## src/rtl/axis_bus_arbiter_if.sv

```systemverilog
// Handshake and bus-select bundle between the FIFO channels, the AXIS bus mux and the arbiter.
// slave is the arbiter's view; master is the FIFO/mux side.
interface axis_bus_arbiter_if #(
    parameter int NUM_IN = 6
);
    logic [NUM_IN-1:0] in_tvalid;
    logic [NUM_IN-1:0] in_tlast;
    logic [NUM_IN-1:0] in_tready;
    logic              axis_out_tready;
    logic [7:0]        bus_sel;

    modport slave (
        input  in_tvalid,
        input  in_tlast,
        input  axis_out_tready,
        output in_tready,
        output bus_sel
    );

    modport master (
        output in_tvalid,
        output in_tlast,
        output axis_out_tready,
        input  in_tready,
        input  bus_sel
    );
endinterface

```

## src/rtl/axis_bus_arbiter.sv

```systemverilog
// Round-robin packet arbiter: grants one FIFO channel at a time onto a shared AXIS bus
// and holds the grant until the packet's tlast beat, reporting a saturating beat count.
module axis_bus_arbiter #(
    parameter int         NUM_IN          = 6,
    parameter logic [7:0] CHOOSE_BASE     = 8'd128,
    parameter logic [7:0] NON_FIFO_CHOOSE = 8'd0
) (
    input  logic                     clk,
    input  logic                     rst_n,
    input  logic                     arb_en,
    axis_bus_arbiter_if.slave        bus,
    output logic [2:0]               grant_id,
    output logic                     busy,
    output logic                     pkt_done,
    output logic [15:0]              pkt_beats
);

    typedef enum logic {
        IDLE,
        XFER
    } state_t;

    state_t            state_q, state_d;
    logic [7:0]        bus_sel_q, bus_sel_d;
    logic [2:0]        grant_id_q, grant_id_d;
    logic [2:0]        last_grant_q, last_grant_d;
    logic [15:0]       beat_cnt_q, beat_cnt_d;
    logic [15:0]       pkt_beats_q, pkt_beats_d;
    logic              pkt_done_q, pkt_done_d;
    logic [1:0]        sync_q, sync_d;

    logic [NUM_IN-1:0] grant_oh;
    logic              gnt_valid;
    logic              gnt_last;
    logic              beat;
    logic              arb_ready;
    logic [2:0]        pick;
    logic [15:0]       cnt_inc;

    function automatic logic [15:0] sat_inc(input logic [15:0] v);
        return (v == 16'hFFFF) ? v : v + 16'd1;
    endfunction

    function automatic logic [2:0] rr_pick(input logic [NUM_IN-1:0] req, input logic [2:0] last);
        logic [2:0] sel;
        logic       found;
        int         idx;
        sel   = '0;
        found = 1'b0;
        for (int k = 0; k < NUM_IN; k++) begin
            idx = (int'(last) + 1 + k) % NUM_IN;
            if (!found && req[idx]) begin
                sel   = 3'(idx);
                found = 1'b1;
            end
        end
        return sel;
    endfunction

    always_comb begin
        for (int i = 0; i < NUM_IN; i++) begin
            grant_oh[i] = (grant_id_q == 3'(i));
        end
    end

    assign gnt_valid = |(bus.in_tvalid & grant_oh);
    assign gnt_last  = |(bus.in_tlast & grant_oh);
    assign beat      = (state_q == XFER) && gnt_valid && bus.axis_out_tready;
    // Grants wait for the reset-release synchronizer so no grant lands on the first edge.
    assign arb_ready = sync_q[1];
    assign pick      = rr_pick(bus.in_tvalid, last_grant_q);
    assign cnt_inc   = sat_inc(beat_cnt_q);
    assign sync_d    = {sync_q[0], 1'b1};

    always_comb begin
        state_d      = state_q;
        bus_sel_d    = bus_sel_q;
        grant_id_d   = grant_id_q;
        last_grant_d = last_grant_q;
        beat_cnt_d   = beat_cnt_q;
        pkt_beats_d  = pkt_beats_q;
        pkt_done_d   = 1'b0;
        case (state_q)
            IDLE: begin
                if (arb_en && arb_ready && (|bus.in_tvalid)) begin
                    state_d    = XFER;
                    bus_sel_d  = CHOOSE_BASE + 8'(pick);
                    grant_id_d = pick;
                end
            end
            XFER: begin
                if (beat) begin
                    beat_cnt_d = cnt_inc;
                    if (gnt_last) begin
                        state_d      = IDLE;
                        bus_sel_d    = NON_FIFO_CHOOSE;
                        grant_id_d   = '0;
                        last_grant_d = grant_id_q;
                        pkt_beats_d  = cnt_inc;
                        pkt_done_d   = 1'b1;
                        beat_cnt_d   = '0;
                    end
                end
            end
            default: state_d = IDLE;
        endcase
    end

    always_ff @(posedge clk or negedge rst_n) begin
        if (!rst_n) begin
            state_q      <= IDLE;
            bus_sel_q    <= NON_FIFO_CHOOSE;
            grant_id_q   <= '0;
            last_grant_q <= 3'(NUM_IN - 1);
            beat_cnt_q   <= '0;
            pkt_beats_q  <= '0;
            pkt_done_q   <= 1'b0;
            sync_q       <= 2'b00;
        end else begin
            state_q      <= state_d;
            bus_sel_q    <= bus_sel_d;
            grant_id_q   <= grant_id_d;
            last_grant_q <= last_grant_d;
            beat_cnt_q   <= beat_cnt_d;
            pkt_beats_q  <= pkt_beats_d;
            pkt_done_q   <= pkt_done_d;
            sync_q       <= sync_d;
        end
    end

    // tready is a pure combinational pass-through so the FIFO sees downstream stalls the same cycle.
    assign bus.in_tready = ((state_q == XFER) && bus.axis_out_tready) ? grant_oh : '0;
    assign bus.bus_sel   = bus_sel_q;
    assign grant_id      = grant_id_q;
    assign busy          = (state_q == XFER);
    assign pkt_done      = pkt_done_q;
    assign pkt_beats     = pkt_beats_q;

endmodule
```

## src/flat_wrapper.sv

```systemverilog
// flat-port wrapper written by rule: the top's interface ports become plain ports
module axis_bus_arbiter_flat 
#(
    parameter int         NUM_IN          = 6,
    parameter logic [7:0] CHOOSE_BASE     = 8'd128,
    parameter logic [7:0] NON_FIFO_CHOOSE = 8'd0
)
  (clk, rst_n, arb_en, grant_id, busy, pkt_done, pkt_beats, bus_in_tvalid, bus_in_tlast, bus_axis_out_tready, bus_in_tready, bus_bus_sel);
  axis_bus_arbiter_if #(.NUM_IN(NUM_IN)) bus_i ();
  input  logic clk;
  input  logic rst_n;
  input  logic arb_en;
  output logic [2:0] grant_id;
  output logic busy;
  output logic pkt_done;
  output logic [15:0] pkt_beats;
  input wire logic [$bits(bus_i.in_tvalid)-1:0] bus_in_tvalid;
  input wire logic [$bits(bus_i.in_tlast)-1:0] bus_in_tlast;
  input wire logic [$bits(bus_i.axis_out_tready)-1:0] bus_axis_out_tready;
  output wire logic [$bits(bus_i.in_tready)-1:0] bus_in_tready;
  output wire logic [$bits(bus_i.bus_sel)-1:0] bus_bus_sel;
  assign bus_i.in_tvalid = bus_in_tvalid;
  assign bus_i.in_tlast = bus_in_tlast;
  assign bus_i.axis_out_tready = bus_axis_out_tready;
  assign bus_in_tready = bus_i.in_tready;
  assign bus_bus_sel = bus_i.bus_sel;
  axis_bus_arbiter #(.NUM_IN(NUM_IN), .CHOOSE_BASE(CHOOSE_BASE), .NON_FIFO_CHOOSE(NON_FIFO_CHOOSE)) u_core (.clk(clk), .rst_n(rst_n), .arb_en(arb_en), .bus(bus_i), .grant_id(grant_id), .busy(busy), .pkt_done(pkt_done), .pkt_beats(pkt_beats));
endmodule
```

## config.mk

```make
export PLATFORM = ihp-sg13g2
export DESIGN_NAME = axis_bus_arbiter_flat
export DESIGN_NICKNAME = d
export VERILOG_FILES = /design/src/rtl/axis_bus_arbiter_if.sv /design/src/rtl/axis_bus_arbiter.sv /design/src/flat_wrapper.sv
export SDC_FILE = /design/constraint.sdc
export NUM_CORES = 1
export LEC_CHECK = 0
export BUFFER_PORTS_ARGS = -buffer_cell sg13g2_buf_2
export CAP_MARGIN = 20
export CORE_UTILIZATION = 46
export DETAILED_ROUTE_END_ITERATION = 16
export PLACE_DENSITY = 0.68
export SETUP_SLACK_MARGIN = 0.02
export SYNTH_ARGS = -nofsm -noshare
export SYNTH_HDL_FRONTEND = slang
export SYNTH_SLANG_ARGS = --single-unit
```

## constraint.sdc

```tcl
create_clock -name clk -period 2.3 [get_ports clk]
set_clock_uncertainty 0.15 [all_clocks]
set_input_delay 0.345 -clock clk [delete_from_list [all_inputs] [get_ports clk]]
set_output_delay 0.345 -clock clk [all_outputs]
set_load 0.005 [all_outputs]
```

==> results of run 1 <==
==> final cells by class <==
class	instances	area (sq um)
multi-input cells	270	2685
fillers	652	4979
tie cells	5	36.29
clock inverters	5	27.22
inverters	18	97.98
clock buffers	9	130.6
repair buffers	86	714.9
flip-flops and latches	43	2107
==> worst paths after layout <==
check | slack (ns) | to | start | cells after the start
min in group asynchronous | 0.19 | u_core.pkt_beats[5]$_DFFE_PN0P_ | rst_n | 1
hold / removal | 0.05 | u_core.sync_q[1]$_DFF_PN0_ | u_core.sync_q[0]$_DFF_PN0_ | 0
max in group asynchronous | 1.30 | u_core.pkt_beats[10]$_DFFE_PN0P_ | rst_n | 3
setup / recovery | 0.38 | u_core.pkt_beats[7]$_DFFE_PN0P_ | u_core.grant_id[0]$_DFFE_PN0P_ | 12
setup reg to reg | 0.38 | u_core.pkt_beats[7]$_DFFE_PN0P_ | u_core.grant_id[0]$_DFFE_PN0P_ | 12
hold reg to reg | 0.05 | u_core.sync_q[1]$_DFF_PN0_ | u_core.sync_q[0]$_DFF_PN0_ | 0
==> routing by layer <==
metal / vias to the layer above / global-route usage / share of wire
Metal4: 2 / 0 / 0.030
Metal5: - / 0 / 0.0021
Metal1: 1439 / - / -
Metal2: 1237 / 0.1824 / 0.49
Metal3: 68 / 0.1296 / 0.48
==> critical path, stage by stage (launching register included) <==
cell,delay [ns]
dfrbpq_1,0.21
buf_1,0.17
buf_1,0.19
nor2_1,0.10
a22oi_1,0.10
nor2_1,0.05
nor2_1,0.10
nand2b_1,0.10
buf_1,0.16
buf_4,0.16
buf_1,0.16
nand2_1,0.09
o21ai_1,0.05
==> sequential cells by signal (all words and copies together), names as in the netlist <==
register and cells:
u_core.busy 1, u_core.last_grant_q 3, u_core.pkt_beats 16, u_core.grant_id 2, u_core.bus.bus_sel 2, u_core.beat_cnt_q 16
u_core.pkt_done 1, u_core.sync_q 2
==> power breakdown <==
group / total [W] / internal (W) / switching, W
registers: 0.00137 / 0.00126 / 0.000111
logic: 0.00116 / 0.000497 / 0.000668
clock network: 0.000324 / 0.000150 / 0.000173
==> kinds of logic after synthesis <==
kind of cell | after synthesis | synth area share
DFF | 43 | 0.4067
AOI/OAI and AO/OA | 114 | 0.2132
buffers and inverters | 48 | 0.07216
muxes | 11 | 0.04624
xor gates and xnor gates | 7 | 0.01962
and+or+nand+nor | 138 | 0.2392
other | 2 | 0.002802
==> through the flow <==
step	utilization	worst slack [ns]	cells	hold WS, ns	cell area, sq um
6_report	0.5380	0.3773	436	0.04617	5799
5_1_grt	0.5380	0.1474	436	0.05183	5799
4_1_cts	0.5380	0.3412	436	0.04689	5799
3_5_place_dp	0.5234	0.3649	422	0.03422	5641
3_3_place_gp	0.5234	0.4085	422	0.03424	5641
2_1_floorplan	-	0.6441	366	0.03358	5202
==> synthesized netlist by cell type (3+ instances only) <==
cell / count / share of area
a21o_1: 8 / 0.020
a21oi_1: 48 / 0.084
a221oi_1: 4 / 0.011
a22oi_1: 11 / 0.023
and2_1: 13 / 0.023
and4_1: 3 / 0.0084
buf_1: 26 / 0.036
dfrbpq_1: 43 / 0.41
inv_1: 18 / 0.019
mux2_1: 9 / 0.032
nand2_1: 35 / 0.049
nand2b_1: 6 / 0.011
nand3_1: 12 / 0.021
nand3b_1: 4 / 0.0098
nand4_1: 6 / 0.013
nor2_1: 22 / 0.031
nor2b_1: 12 / 0.021
nor3_1: 5 / 0.0088
nor4_1: 6 / 0.013
o21ai_1: 43 / 0.075
or2_1: 6 / 0.011
xnor2_1: 4 / 0.011
xor2_1: 3 / 0.0084
==> cells in the final DEF (no fill, tap or decap), types with 5 or more instances in the layout <==
master and count:
o21ai_1 43, buf_2 46, a22oi_1 11, nand2_1 35
nand4_1 6, nor3_1 5, buf_1 39, dfrbpq_1 43
a21oi_1 48, nand3_1 12, and2_1 13, or2_1 6
nor2_1 22, nor4_1 6, nand2b_1 6, inv_1 23
mux2_1 9, nor2b_1 12, a21o_1 8, buf_4 10
==> flow_summary.toml, run 1 <==
[setup_path]
setup.worst_path.class = "flip-flop to flip-flop"
critPathRequiredTime_ns = 2.25
crit_fanout = 8
crit_path_start_kind = "flip-flop"
endpoint_kind = "flip-flop"
arrival_ns = 1.87

[timing]
hold_viol_final = 0
relSlewSlack = 0.8953
setup_violations = 0
period_minus_slack_ns = 1.923
max_freq_mhz = 520.1
finalSetupTns_ns = 0
worst_slew_pin_slew_ns = 0.2625
grt_setup_unrepaired = "false"
period_share = 0.8360
slew_viol_final = 0
drv_fanout = 0

[drt]
dr.pass1.iters = 4
first_iter_violations = 124
vias = 2746
postRouteAntennaNets = 0
avgViaCountPerCell = 6.298
wire_per_inst_microns = 24.60
wl_metal3_mm = 5.119
drc = 0
drt-metal2-wl_mm = 5.265
drt-total-wl_mm = 10.73
dr_wl_metal4_microns = 319

[layout]
num_antenna_cells = 0
drive_gt1_frac = 0.1376
fin_nets = 449
area_growth_pct = 11.94

[clock_tree]
clock_latency_ns = 0.23
htree_levels = 3
clockBufferDepth = 2
cts_tree = "done"
path_clk_slew_ns = 0.04
cts_buffers = 9
postCtsHoldBufs = 0
cts_setup_buffers = 0
cts_root_buffer = "buf_4"
cts_sinks = 43
ctsResizeCount = 0

[die]
die_w_microns = 141.1
ios = 51
tap_cells = 0
rows = 27
core_sq_um = 10780
dieArea_sq_um = 19910
die_h_microns = 141.1
initial_core_util = 0.4806

[place]
portBuffers = 46
dp_hpwl_mm = 8.534
gp_congestion = 0.4747

[power]
total_power_w = 0.002860
p_per_area_nw_per_um2 = 493.2
ir_worst_vdd_mv = 8.504
p_leak_nw = 330.1

[yosys]
yosysSeqAreaShare = 0.4067
synth-seq-cells = 43
postSynthCellCount = 363
syn_area_per_cell_sq_um = 14.27
syn_area_sq_um = 5180
ys_warn_count = 1
synth_cell_types = 35
synthFlopType = "dfrbpq_1"

[grt]
grtUsageTotal = 0.07658
grt_max_degree = 9
grt_pass1_wl_mm = 17.61
antenna_found_initial = 0
grt_overflow = 0
grt_pass1_vias = 2842

[flow_run]
maxCapViolations = 0

[outcome]
status = "finished clean"

[hold_path]
hp-class = "flip-flop to flip-flop"
Note: power is estimated with default switching activity, not from simulation.
==> inputs of run 2 (changes only) <==
==> constraint.sdc (replaced) <==
create_clock -name clk -period 1.8 [get_ports clk]
set_clock_uncertainty 0.15 [all_clocks]
set_input_delay 0.27 -clock clk [delete_from_list [all_inputs] [get_ports clk]]
set_output_delay 0.27 -clock clk [all_outputs]
set_load 0.005 [all_outputs]
==> flow_summary.toml, run 2 (synthesis gave the netlist of run 1 again) <==
[power]
p_per_area_nw_per_um2 = 626.6
p_leak_nw = 323.5
ir_worst_vdd_mv = 5.292

[setup_path]
reg2reg_depth = 7
critPathRequiredTime_ns = 1.75
crit_chain = "and4_2 > nand4_1 > nor4_2 > and2_1 > buf_1 > o21ai_1 > a22oi_1"
crit_path_start_kind = "flip-flop"
critPathMaxStageDelay_ns = 0.22
ff2ff_setup_slack_ns = 0.14
critPathLaunch = "u_core.beat_cnt_q[3]$_DFFE_PN0P_"
r2r-end = "u_core.beat_cnt_q[8]$_DFFE_PN0P_"
r2r-start = "u_core.beat_cnt_q[3]$_DFFE_PN0P_"
endpoint_kind = "flip-flop"
setup.worst_path.class = "flip-flop to flip-flop"
crit_fanout = 7
arrival_ns = 1.61
crit_path_top_delay_cell = "and4_2"

[hold_path]
hold_end = "u_core.sync_q[1]$_DFF_PN0_"
hp-class = "flip-flop to flip-flop"
hold_path_depth = 0
hp-start = "u_core.sync_q[0]$_DFF_PN0_"

[place]
pre_cts_ws_ns = 0.1354
dp_hpwl_mm = 8.639
gp_congestion = 0.4865
postPlaceCellArea_sq_um = 5753
portBuffers = 46
placed_cells = 437

[clock_tree]
htree_levels = 3
clockBufferDepth = 2
cts_tree = "done"
cts_buffers = 9
cts_root_buffer = "buf_4"
path_clk_slew_ns = 0.05
cts_sinks = 43
postCtsHoldBufs = 0
clock_latency_ns = 0.23

[layout]
fin_nets = 464
drive_gt1_frac = 0.1508
mostFrequentLayoutCell = "buf_2"
finalNonFillerCells = 451
num_antenna_cells = 0
final_cell_mix = "buf_2, a21oi_1, buf_1"
fillCellCount = 647
fin_area_sq_um = 5919
multi_input_area_sq_um = 2689
seqCellArea_sq_um = 2107
area_growth_pct = 14.26

[drt]
drc = 0
vias = 2887
avgViaCountPerCell = 6.401
drt-total-wl_mm = 10.77
first_iter_violations = 135
dr.pass1.iters = 4
wire_per_inst_microns = 23.89
postRouteAntennaNets = 0

[die]
die_h_microns = 141.1
die_w_microns = 141.1
core_sq_um = 10780
dieArea_sq_um = 19910
ios = 51
rows = 27
initial_core_util = 0.4806
tap_cells = 0

[flow_run]
maxCapViolations = 0

[timing]
drv_fanout = 0
worst_slew_pin_slew_ns = 0.3105
max_freq_mhz = 602.1
fin_hold_ws_ns = 0.04587
hold_viol_final = 0
period_share = 0.9228
setup_slack_ns = 0.1390
setup_violations = 0
period_minus_slack_ns = 1.661
finalSetupTns_ns = 0
slew_viol_final = 0
grt_setup_unrepaired = "true"
relSlewSlack = 0.8762

[grt]
grtUsageTotal = 0.07709
antenna_found_initial = 0
grt_overflow = 0
grt_pass1_wl_mm = 17.74
grt_pass1_vias = 2914
grt_max_degree = 9

[outcome]
status = "finished clean"
## run 2: cell count changes in the layout (fill, tap and decap cells not counted), sizes merged
cell and change:
buf +15
## run 2: stage by stage
stage	util	total power, W
after global routing	0.5492	0.003970
final	0.5492	0.003709
after detailed placement	0.5338	0.003288
after floorplan	-	0.002757
after CTS	0.5485	0.003700
after global placement	0.5338	0.003260
## run 2: worst max path at each step
stage	end	slack (ns)	depth (start not counted)
3_3_place_gp	u_core.pkt_beats[13]$_DFFE_PN0P_	0.17	10
6_report	u_core.beat_cnt_q[8]$_DFFE_PN0P_	0.14	7
3_5_place_dp	u_core.pkt_beats[4]$_DFFE_PN0P_	0.14	10
4_1_cts	u_core.pkt_beats[4]$_DFFE_PN0P_	0.11	10
2_1_floorplan	u_core.beat_cnt_q[6]$_DFFE_PN0P_	0.14	8
5_1_grt	u_core.pkt_beats[4]$_DFFE_PN0P_	0.01	11
## run 2: report_power, final
part / internal, W / switching [W] / total [W]
combinational: 0.000669 / 0.000883 / 0.00155
clock: 0.000192 / 0.000213 / 0.000405
sequential: 0.00161 / 0.000141 / 0.00175
total: 0.00247 / 0.00124 / 0.00371
## run 2: final cells by class
class,count,area share
clock inverter,5,0.004598
inverter,18,0.01655
tie,5,0.006131
timing repair buffer,101,0.1404
clock buffer,9,0.02207
multi-input combinational,270,0.4543
sequential,43,0.3559
## run 2: critical path, delay by kind of cell, from the launching register on
family          cells  cell delay, ns
flops               1            0.19
compound gates      2            0.20
buf+inv             1            0.15
simple gates        4            0.83
## run 2: repair_timing
action                                  in CTS  in global routing
gates resized for setup                      0                  3
setup buffers                                0                  0
endpoints found under the setup margin       0                 11
hold endpoints to repair                     0                  0
## run 2: layer usage
| metal | up-vias | wire [microns] | track usage |
|---|---|---|---|
| Metal1 | 1467 | - | - |
| Metal2 | 1359 | 5086 | 0.1709 |
| Metal3 | 61 | 5444 | 0.1393 |
| Metal5 | - | 0 | 0 |
| Metal4 | 0 | 243 | 0.001171 |
==> inputs of run 3 (changes only) <==
--- a/config.mk
+++ b/config.mk
@@ -10,6 +10,7 @@
 export CORE_UTILIZATION = 46
 export DETAILED_ROUTE_END_ITERATION = 16
 export PLACE_DENSITY = 0.68
+export REMOVE_ABC_BUFFERS = 1
 export SETUP_SLACK_MARGIN = 0.02
 export SYNTH_ARGS = -nofsm -noshare
 export SYNTH_HDL_FRONTEND = slang
==> flow_summary.toml, run 3 (synthesis gave the netlist of run 1 again) <==
[outcome]
status = "finished clean"

[place]
dp_hpwl_mm = 8.452
placed_cells = 441
gp_congestion = 0.5197
portBuffers = 46

[layout]
mostFrequentLayoutCell = "buf_2"
area_growth_pct = 15.10
drive_gt1_frac = 0.1582
final_cell_mix = "buf_2, buf_1, a21oi_1"
finalNonFillerCells = 455
fin_nets = 468
num_antenna_cells = 0

[hold_path]
hp-class = "flip-flop to flip-flop"

[drt]
wire_per_inst_microns = 23.49
drc = 0
drt-total-wl_mm = 10.69
dr.pass1.iters = 4
vias = 2776
avgViaCountPerCell = 6.101
first_iter_violations = 147
postRouteAntennaNets = 0

[power]
p_leak_nw = 322.3
ir_worst_vdd_mv = 7.012
total_power_w = 0.003718
p_per_area_nw_per_um2 = 623.6

[clock_tree]
htree_levels = 3
cts_setup_buffers = 0
postCtsHoldBufs = 0
clockBufferDepth = 2
cts_root_buffer = "buf_4"
cts_buffers = 9
cts_sinks = 43
path_clk_slew_ns = 0.04
clock_latency_ns = 0.23
cts_tree = "done"

[setup_path]
setup.worst_path.class = "flip-flop to flip-flop"
critPathMaxStageDelay_ns = 0.24
crit_chain = "nand2b_1 > o21ai_1 > a22oi_1 > a21oi_1 > buf_2 > buf_2 > buf_1 > nand3_1 > a22oi_1"
crit_fanout = 8
crit_path_top_delay_cell = "dfrbpq_2"
crit_path_start_kind = "flip-flop"
critPathRequiredTime_ns = 1.76
endpoint_kind = "flip-flop"
arrival_ns = 1.60

[timing]
finalSetupTns_ns = 0
period_minus_slack_ns = 1.643
grt_setup_unrepaired = "false"
worst_slew_pin_slew_ns = 0.3072
max_freq_mhz = 608.8
slew_viol_final = 0
setup_violations = 0
hold_viol_final = 0
drv_fanout = 0
period_share = 0.9125
relSlewSlack = 0.8775

[grt]
metal2_usage = 0.1686
grtUsagemetal4 = 0
grt_overflow = 0
busiest_layer = "Metal2"
grt_max_degree = 9
grtUsageTotal = 0.07658
grt_pass1_vias = 2979
grt_pass1_wl_mm = 17.55
antenna_found_initial = 0
globalRoutemetal3Util = 0.1402

[die]
ios = 51
rows = 27
dieArea_sq_um = 19910
die_w_microns = 141.1
die_h_microns = 141.1
initial_core_util = 0.4806
core_sq_um = 10780
tap_cells = 0

[flow_run]
maxCapViolations = 0
==> run 3: changes by cell type in the layout (fill, tap and decap cells not counted), sizes merged <==
cell | previous run | this run
buf | 110 | 114
==> run 3: final timing paths <==
| path | start | end | slack, ns | cells after the start |
|---|---|---|---|---|
| min in group asynchronous | rst_n | u_core.beat_cnt_q[5]$_DFFE_PN0P_ | 0.12 | 1 |
| worst min-delay path | u_core.sync_q[0]$_DFF_PN0_ | u_core.sync_q[1]$_DFF_PN0_ | 0.05 | 0 |
| max in group asynchronous | rst_n | u_core.last_grant_q[2]$_DFFE_PN1P_ | 0.91 | 3 |
| worst max register to register | u_core.bus.bus_sel[2]$_DFFE_PN0P_ | u_core.beat_cnt_q[8]$_DFFE_PN0P_ | 0.16 | 9 |
| worst min register to register | u_core.sync_q[0]$_DFF_PN0_ | u_core.sync_q[1]$_DFF_PN0_ | 0.05 | 0 |
| worst max-delay path | u_core.bus.bus_sel[2]$_DFFE_PN0P_ | u_core.beat_cnt_q[8]$_DFFE_PN0P_ | 0.16 | 9 |
==> run 3: routing by layer <==
metal | wire length [microns] | up-vias
Metal1 | - | 1483
Metal2 | 5243 | 1273
Metal3 | 5351 | 20
Metal4 | 92 | 0
Metal5 | 0 | -
==> run 3: worst max-delay path, delay by kind of cell, from the launching register on <==
family,cells,cell delay (ns)
AND/OR/NAND/NOR,2,0.25
AO/OA/AOI/OAI,4,0.47
buffers and inverters,3,0.42
flip-flops,1,0.24
==> run 3: power by group <==
group          switching [W]  total [W]  internal, W
Combinational       0.000874    0.00154     0.000671
Clock               0.000213   0.000405     0.000192
Sequential          0.000150    0.00177      0.00162
Total                0.00124    0.00372      0.00248
==> run 3: final cells by class <==
cell class | instances | area [sq um]
clock inverter | 5 | 27.22
tie | 5 | 36.29
inverter | 18 | 97.98
fill | 641 | 4815
sequential | 43 | 2112
multi-input combinational | 270 | 2691
clock buffer | 9 | 130.6
timing repair buffer | 105 | 867.3
==> run 3: what timing repair did <==
item	4_1_cts	5_1_grt
gates resized for setup	0	6
hold endpoints to repair	0	0
setup endpoints to repair	0	22
==> run 3: through the flow <==
stage | setup WS [ns] | utilization | hold WS (ns) | instance area (sq um)
floorplan | -1.019 | - | 0.03358 | 4926
global placement | 0.1575 | 0.5372 | 0.03439 | 5790
detailed placement | 0.08626 | 0.5372 | 0.03685 | 5790
CTS | 0.07730 | 0.5519 | 0.04882 | 5948
global route | 0.02126 | 0.5532 | 0.05565 | 5962
finish | 0.1574 | 0.5532 | 0.04886 | 5962
